[config.mk]
export PLATFORM = asap7
export DESIGN_NAME = dff_chain_loader
export DESIGN_NICKNAME = d
export VERILOG_FILES = /design/src/rtl/dff_chain_loader_pkg.sv /design/src/rtl/chain_bit_counter.sv /design/src/rtl/dff_chain_loader.sv
export SDC_FILE = /design/constraint.sdc
export NUM_CORES = 1
export LEC_CHECK = 0
export ABC_CLOCK_PERIOD_IN_PS = 430
export BUFFER_PORTS_ARGS = -buffer_cell BUFx3_ASAP7_75t_R
export CAP_MARGIN = 20
export CORE_MARGIN = 0.75
export CORE_UTILIZATION = 30
export CORNER = TC
export DETAILED_ROUTE_END_ITERATION = 16
export PLACE_DENSITY_LB_ADDON = 0.1
export SETUP_SLACK_MARGIN = 20.0
export SYNTH_ARGS = -nofsm -noshare
export SYNTH_HDL_FRONTEND = slang
export SYNTH_HIERARCHICAL = 1
export SYNTH_MINIMUM_KEEP_SIZE = 0
export SYNTH_SLANG_ARGS = --single-unit
[constraint.sdc]
# times in ps, capacitances in fF
create_clock -name CLK -period 430 [get_ports CLK]
set_clock_uncertainty 15 [all_clocks]
set_input_delay 43 -clock CLK [delete_from_list [all_inputs] [get_ports CLK]]
set_output_delay 43 -clock CLK [all_outputs]
set_load 2 [all_outputs]
[src/rtl/dff_chain_loader_pkg.sv]
// ============================================================================
// Module      : dff_chain_loader_pkg
// Description : State encodings and counter sizing helper shared by the
//               DFF chain loader and its bit counter.
// Revision    : 1.0 - initial release
// ============================================================================
`default_nettype none

package dff_chain_loader_pkg;

    // Sequencer states; 2'd3 is unused and steers back to IDLE
    localparam logic [1:0] ST_IDLE  = 2'd0;
    localparam logic [1:0] ST_SHIFT = 2'd1;
    localparam logic [1:0] ST_UPDT  = 2'd2;

    // Counter width: max(1, clog2(width)) so a 1-bit chain still has a counter bit
    function automatic int cnt_width(input int width);
        return (width <= 1) ? 1 : $clog2(width);
    endfunction

endpackage : dff_chain_loader_pkg

`default_nettype wire

[src/rtl/chain_bit_counter.sv]
// ============================================================================
// Module      : chain_bit_counter
// Description : Counts shifted bits for one chain load. Saturates at
//               WIDTH-1 and flags the final bit with 'last'.
// Revision    : 1.0 - initial release
// ============================================================================
`default_nettype none

module chain_bit_counter
    import dff_chain_loader_pkg::*;
#(
    parameter int WIDTH = 8
) (
    input  logic                          CLK,
    input  logic                          RST,
    input  logic                          clr,
    input  logic                          inc,
    output logic [cnt_width(WIDTH)-1:0]   cnt,
    output logic                          last
);

    localparam int CNT_W = cnt_width(WIDTH);

    logic [CNT_W-1:0] cnt_q;
    logic [CNT_W-1:0] cnt_d;

    // Next count: clear on a new load, otherwise advance without passing WIDTH-1
    always_comb begin
        cnt_d = cnt_q;
        if (clr) begin
            cnt_d = '0;
        end else if (inc && !last) begin
            cnt_d = cnt_q + 1'b1;
        end
    end

    // Count register
    always_ff @(posedge CLK) begin
        if (RST) begin
            cnt_q <= '0;
        end else begin
            cnt_q <= cnt_d;
        end
    end

    assign cnt  = cnt_q;
    assign last = (cnt_q == CNT_W'(WIDTH - 1));

endmodule : chain_bit_counter

`default_nettype wire

[src/rtl/dff_chain_loader.sv]
// ============================================================================
// Module      : dff_chain_loader
// Description : Serially loads a parallel word into a WIDTH-cell DFF chain,
//               captures the bits leaving the chain tail, then strobes
//               UPDATE / RDBK_VALID for one cycle.
// Revision    : 1.0 - initial release
// ============================================================================
`default_nettype none

module dff_chain_loader
    import dff_chain_loader_pkg::*;
#(
    parameter int WIDTH     = 8,
    parameter bit MSB_FIRST = 1'b1
) (
    input  logic             CLK,
    input  logic             RST,
    input  logic             LOAD_VALID,
    output logic             LOAD_READY,
    input  logic [WIDTH-1:0] LOAD_DATA,
    output logic             SHIFT_EN,
    output logic             SHIFT_D,
    input  logic             CHAIN_Q,
    output logic             UPDATE,
    output logic [WIDTH-1:0] RDBK_DATA,
    output logic             RDBK_VALID,
    output logic             BUSY
);

    localparam int CNT_W = cnt_width(WIDTH);

    logic [1:0]       state_q, state_d;
    logic [WIDTH-1:0] tx_q, tx_d;
    logic [WIDTH-1:0] rx_q, rx_d;
    logic [WIDTH-1:0] rdbk_q, rdbk_d;
    logic [WIDTH-1:0] tail_bit;
    logic             accept;
    logic             shifting;
    logic             last;
    logic [CNT_W-1:0] cnt_unused;   // exposed by the counter for debug only

    assign accept   = (state_q == ST_IDLE) && LOAD_VALID;
    assign shifting = (state_q == ST_SHIFT);

    chain_bit_counter #(
        .WIDTH (WIDTH)
    ) u_counter (
        .CLK  (CLK),
        .RST  (RST),
        .clr  (accept),
        .inc  (shifting),
        .cnt  (cnt_unused),
        .last (last)
    );

    // State and datapath registers
    always_ff @(posedge CLK) begin
        if (RST) begin
            state_q <= ST_IDLE;
            tx_q    <= '0;
            rx_q    <= '0;
            rdbk_q  <= '0;
        end else begin
            state_q <= state_d;
            tx_q    <= tx_d;
            rx_q    <= rx_d;
            rdbk_q  <= rdbk_d;
        end
    end

    // Next-state: one pass IDLE -> SHIFT (WIDTH cycles) -> UPDT -> IDLE
    always_comb begin
        state_d = state_q;
        case (state_q)
            ST_IDLE:  if (LOAD_VALID) state_d = ST_SHIFT;
            ST_SHIFT: if (last)       state_d = ST_UPDT;
            ST_UPDT:                  state_d = ST_IDLE;
            default:                  state_d = ST_IDLE;
        endcase
    end

    // Shift registers: the tail bit enters rx at the end opposite to the one
    // tx leaves from, so readback lands in LOAD_DATA bit order
    always_comb begin
        tail_bit = '0;
        tail_bit[MSB_FIRST ? 0 : WIDTH-1] = CHAIN_Q;
        tx_d   = tx_q;
        rx_d   = rx_q;
        rdbk_d = rdbk_q;
        if (accept) begin
            tx_d = LOAD_DATA;
        end else if (shifting) begin
            if (MSB_FIRST) begin
                tx_d = tx_q << 1;
                rx_d = (rx_q << 1) | tail_bit;
            end else begin
                tx_d = tx_q >> 1;
                rx_d = (rx_q >> 1) | tail_bit;
            end
            // Capture the finished readback on the edge that enters UPDT
            if (last) begin
                rdbk_d = rx_d;
            end
        end
    end

    // Outputs decoded from state and shift registers only
    always_comb begin
        LOAD_READY = (state_q == ST_IDLE);
        SHIFT_EN   = shifting;
        SHIFT_D    = shifting & (MSB_FIRST ? tx_q[WIDTH-1] : tx_q[0]);
        UPDATE     = (state_q == ST_UPDT);
        RDBK_VALID = (state_q == ST_UPDT);
        BUSY       = shifting || (state_q == ST_UPDT);
        RDBK_DATA  = rdbk_q;
    end

endmodule : dff_chain_loader

`default_nettype wire
==> impl_metrics.json, run 1 <==
{
  "syn_area_per_cell_sq_um": 0.132,
  "wire_per_inst_microns": 1.37,
  "fin_area_sq_um": 21.8,
  "utilization_pct": 36.8,
  "cp-start-kind": "flip-flop",
  "place_ws_ps": 134,
  "ys_seq_elements": 28,
  "ctsLongestPathBuffers": 2,
  "cp.required_ps": 372,
  "syn_area_sq_um": 18.6,
  "dp_hpwl_microns": 212,
  "post_drt_via_cell_ratio": 5.49,
  "grt_overflow": 0,
  "grt_pass1_vias": 1192,
  "maxSlewViolCount": 0,
  "grt_max_degree": 18,
  "fin_setup_tns_ps": 0,
  "io_buffers": 25,
  "cts_tree": "built",
  "synth.yosys.seq_area_share_pct": 44.0,
  "syn-num-nets": 153,
  "seq_area_sq_um": 8.16,
  "die_area_sq_um": 87.8,
  "grtUsageTotal_pct": 4.46,
  "drt_pass1_iterations": 3,
  "start_util_pct": 31.4,
  "n_antenna_cell": 0,
  "synth_area_leaders": "DFFHQNx1 (44%), NAND2x1 (10%), OA211x2 (10%)",
  "post_cts_resized": 0,
  "crit_chain": "NAND2x2 -> INVx2 -> OR2x2 -> BUFx3",
  "peakVddDrop_mv": 1.32,
  "std_cell_rows": 28,
  "cts.sinks": 28,
  "hold_violations": 0,
  "max_slew_margin_pct": 54.0,
  "holdWs_ps": 0.670,
  "ant_nets": 0,
  "finalWorstSetupSlack_ps": 77.9,
  "power_density_nw_per_um2": 6370,
  "grt_setup_unrepaired": "no",
  "die_h_microns": 9.37,
  "min_period_over_period_pct": 81.9,
  "cap_violations": 0,
  "numCtsBuffers": 3,
  "syn2layout_area_growth_pct": 17.4,
  "drc_errors": 0,
  "place_area_sq_um": 21.2,
  "slowest_stage": "DFFHQNx1",
  "critPathKind": "reg2out",
  "fillers": 326,
  "critPathMaxStageDelay_ps": 90,
  "multi_input_area_sq_um": 7.93,
  "cts_htree_levels": 1,
  "clk_latency_ps": 54,
  "outcome": "finished clean",
  "fp.coreArea_sq_um": 59.2,
  "wirelength_microns": 302,
  "die_x_microns": 9.37,
  "critPathArrivalTime_ps": 294,
  "ys_types": 25,
  "final_net_count": 177,
  "io_pins": 26,
  "leakage_nw": 19.3,
  "gp_congestion": 0.491,
  "drive_above_1_share_pct": 42.7,
  "synth_top_area_share_pct": 44.0,
  "tightest_slew_ps": 147,
  "drtIter0Drc": 54,
  "layout_min_cycle_time_ps": 352,
  "clkTransAtPathRegs_ps": 54,
  "cp_max_fo": 15,
  "cts_root_buffer": "BUFx2",
  "yosys.area.top_type": "DFFHQNx1",
  "vias": 1207,
  "maxClockFrequency_mhz": 2840,
  "synth_warnings": 33,
  "cts_setup_buffers": 0,
  "hold_path.class": "in2reg",
  "setup.worst_path.end_class": "output port",
  "setup_viol": 0,
  "netlist_instances": 141,
  "grt_pass1_wl_microns": 498
}
[final timing paths]
check                         from      endpoint  slack [ps]  cells past startpoint
hold / removal        LOAD_DATA[6]       tx_q[6]         0.7                      3
setup / recovery        state_q[1]          BUSY          78                      4
setup reg to reg  u_counter/cnt[0]  RDBK_DATA[0]         133                      6
hold reg to reg            tx_q[1]       tx_q[2]          47                      2
[layout by cell type (no fill, tap or decap), drive strengths merged]
| cell | count |
|---|---|
| BUF | 32 |
| DFFHQN | 28 |
| INV | 28 |
| NAND2 | 23 |
| OA211 | 16 |
| NOR2 | 9 |
| OR3 | 6 |
| OA222 | 6 |
| AND3 | 4 |
| OA21 | 3 |
| AND2 | 2 |
| OR2 | 2 |
| AO32 | 1 |
| AOI21 | 1 |
| AOI211 | 1 |
| OR4 | 1 |
| AO21 | 1 |
[cells by family after synthesis]
| logic type | Yosys count | synth area share [%] |
|---|---|---|
| buffers and inverters | 37 | 13.3 |
| AOI/OAI and AO/OA | 29 | 20.0 |
| and+or+nand+nor | 47 | 22.7 |
| DFF | 28 | 44.0 |
[synthesized netlist by cell type (all sizes together)]
| cell type | count |
|---|---|
| DFFHQN | 28 |
| INV | 27 |
| NAND2 | 23 |
| OA211 | 16 |
| BUF | 10 |
| NOR2 | 9 |
| OA222 | 6 |
| OR3 | 6 |
| AND3 | 4 |
| OA21 | 3 |
| AND2 | 2 |
| OR2 | 2 |
| AO21 | 1 |
| AO32 | 1 |
| AOI211 | 1 |
| AOI21 | 1 |
| OR4 | 1 |
[metal layers]
metal / wire length [microns] / vias up / track usage, %
M1: - / 509 / -
M4: 17 / 17 / 1.45
M6: 0 / 0 / 0
M2: 128 / 631 / 9.36
M5: 10 / 0 / 1.67
M7: 0 / - / 0
M3: 146 / 50 / 9.10
[state kept, by name, summed over array words and instances, names as in the netlist]
| name | flops |
|---|---|
| RDBK_DATA | 8 |
| tx_q | 8 |
| rx_q | 7 |
| u_counter/cnt | 3 |
| state_q | 2 |
[power breakdown]
part,internal (mW),total [mW],switching (mW)
combinational,0.0110,0.0220,0.0110
clock,0.00832,0.0330,0.0247
sequential,0.0812,0.0839,0.00268
[repair_timing]
item | 4_1_cts | 5_1_grt
endpoints found under the setup margin | 0 | 0
hold buffers | 4 | 0
endpoints found under the hold margin | 10 | 0
[final cells by class]
cell class | count | area share (%)
multi-input combinational | 76 | 36.4
clock buffer | 3 | 1.00
tap | 56 | 7.49
sequential | 28 | 37.4
clock inverter | 1 | 0.334
inverter | 27 | 6.02
timing repair buffer | 29 | 11.4
[stage by stage]
step	total power, mW	instances
2_1_floorplan	0.105	141
3_3_place_gp	0.109	212
5_1_grt	0.143	220
4_1_cts	0.139	220
3_5_place_dp	0.109	212
6_report	0.139	220
[critical path: cells and delay by family (launching register included)]
family,cells,cell delay (ps)
DFF,1,90
buffers and inverters,2,61
and+or+nand+nor,2,85
No activity file was read; power rests on OpenSTA's default activity.
==> run 2, diff against run 1 <==
--- a/config.mk
+++ b/config.mk
@@ -5,7 +5,7 @@
 export SDC_FILE = /design/constraint.sdc
 export NUM_CORES = 1
 export LEC_CHECK = 0
-export ABC_CLOCK_PERIOD_IN_PS = 430
+export ABC_CLOCK_PERIOD_IN_PS = 290
 export BUFFER_PORTS_ARGS = -buffer_cell BUFx3_ASAP7_75t_R
 export CAP_MARGIN = 20
 export CORE_MARGIN = 0.75
==> constraint.sdc (replaced) <==
# times in ps, capacitances in fF
create_clock -name CLK -period 290 [get_ports CLK]
set_clock_uncertainty 15 [all_clocks]
set_input_delay 29 -clock CLK [delete_from_list [all_inputs] [get_ports CLK]]
set_output_delay 29 -clock CLK [all_outputs]
set_load 2 [all_outputs]
==> run 2 against run 1 <==
Effect of this change:
- worst hold slack improved by 4.0 ps
- cell count rose by 7.7%
- sequential share of layout area fell by 2.5 points
- core utilization rose by 2.7 points
- cell area rose by 7.2%
- count of clock-buffer cells in the layout did not move
- register-to-register slack got worse by 99 ps
- combinational power rose by 74%
- global-route usage barely moved
- wire length rose by 2.3%
- flip-flop and latch count did not move
- critical path type unchanged
==> impl_metrics.json, run 2 (synthesis gave the netlist of run 1 again) <==
{
  "outcome": "finished clean",
  "fin_area_sq_um": 23.4,
  "wirelength_microns": 309,
  "layout_common_cells": "BUFx3 (29), DFFHQNx1 (27), INVx1 (22)",
  "cts.sinks": 28,
  "cp-startpoint": "state_q[1]",
  "cts_tree": "built",
  "critPathArrivalTime_ps": 223,
  "hold_violations": 0,
  "clk_latency_ps": 53,
  "dp_hpwl_microns": 211,
  "cts_root_buffer": "BUFx2",
  "ctsLongestPathBuffers": 2,
  "mostFrequentLayoutCell": "BUFx3",
  "std_cell_rows": 28,
  "final_net_count": 194,
  "worst-path-buf-inv": 3,
  "cts_htree_levels": 1,
  "drtIter0Drc": 25,
  "fin_setup_tns_ps": 0,
  "setup_viol": 0,
  "grt_max_degree": 18,
  "drive_above_1_share_pct": 49.2,
  "gp_congestion": 0.486,
  "start_util_pct": 31.4,
  "cap_violations": 0,
  "grt_pass1_vias": 1225,
  "cp.required_ps": 246,
  "layout_min_cycle_time_ps": 267,
  "vias": 1263,
  "io_buffers": 25,
  "crit_chain": "BUFx6f -> INVx4 -> AND2x4 -> OR2x2 -> BUFx3",
  "holdCritStartpoint": "LOAD_VALID",
  "n_antenna_cell": 0,
  "grt_setup_unrepaired": "yes",
  "cp-start-kind": "flip-flop",
  "critPathMaxStageDelay_ps": 77,
  "grtUsageTotal_pct": 4.51,
  "critPathKind": "reg2out",
  "utilization_pct": 39.5,
  "clkTransAtPathRegs_ps": 50,
  "max_slew_margin_pct": 71.5,
  "min_period_over_period_pct": 92.2,
  "die_x_microns": 9.37,
  "slowest_stage": "DFFHQNx2",
  "fin_cells": 237,
  "finalWorstSetupSlack_ps": 22.7,
  "peakVddDrop_mv": 2.14,
  "finalPower_mw": 0.209,
  "post_drt_via_cell_ratio": 5.33,
  "ant_nets": 0,
  "cp_max_fo": 5,
  "leakage_nw": 21.7,
  "drc_errors": 0,
  "grt_pass1_wl_microns": 508,
  "holdWs_ps": 4.63,
  "cp_top_family": "flip-flops",
  "syn2layout_area_growth_pct": 25.9,
  "place_ws_ps": 35.2,
  "routed-wl-m3_microns": 153,
  "m2Wirelength_microns": 134,
  "drt_pass1_iterations": 3,
  "tightest_slew_ps": 91.2,
  "wire_per_inst_microns": 1.30,
  "maxClockFrequency_mhz": 3740,
  "dp.cells": 216,
  "power_density_nw_per_um2": 8930,
  "die_area_sq_um": 87.8,
  "maxSlewViolCount": 0,
  "grt_overflow": 0,
  "io_pins": 26,
  "fp.coreArea_sq_um": 59.2,
  "place_area_sq_um": 21.6,
  "numCtsBuffers": 3,
  "setup.worst_path.end_class": "output port",
  "worstReg2RegStart": "u_counter/cnt[2]",
  "die_h_microns": 9.37,
  "routed-wl-m4_microns": 14,
  "hold_path.class": "in2reg"
}
## run 2: report_power, final
group | internal, mW | switching [mW] | total [mW]
combinational | 0.0196 | 0.0186 | 0.0382
clock | 0.0123 | 0.0350 | 0.0473
sequential | 0.120 | 0.00304 | 0.123
## run 2: path summary, 6_finish.rpt
kind,to,cells past startpoint,slack (ps)
max,BUSY,5,23
min,tx_q[1],4,5
max reg2reg,RDBK_DATA[0],7,33
min reg2reg,tx_q[1],2,54
## run 2: area by class of cell
class	count	area, sq um
Multi-Input combinational cell	76	8.05
Clock inverter	1	0.0729
Inverter	27	1.34
Tap cell	56	1.63
Timing Repair Buffer	46	3.89
Fill cell	291	35.8
Sequential cell	28	8.18
Clock buffer	3	0.219
## run 2: what timing repair did
action	in CTS	in global routing
hold buffers	15	0
setup buffers	2	0
endpoints found under the setup margin	4	3
hold endpoints to repair	11	0
gates resized for setup	3	3
## run 2: worst min-delay path: cells and delay by family
| kind | cells | cell delay, ps |
|---|---|---|
| AOI/OAI and AO/OA | 1 | 24 |
| buffers and inverters | 1 | 20 |
| and+or+nand+nor | 2 | 20 |
## run 2: layer usage
metal	up-vias	track usage [%]	share of wire, %
M1	543	-	-
M5	0	1.18	2.3
M4	14	1.97	4.5
M7	-	0	0
M3	34	9.24	50
M6	0	0	0
M2	672	9.41	43
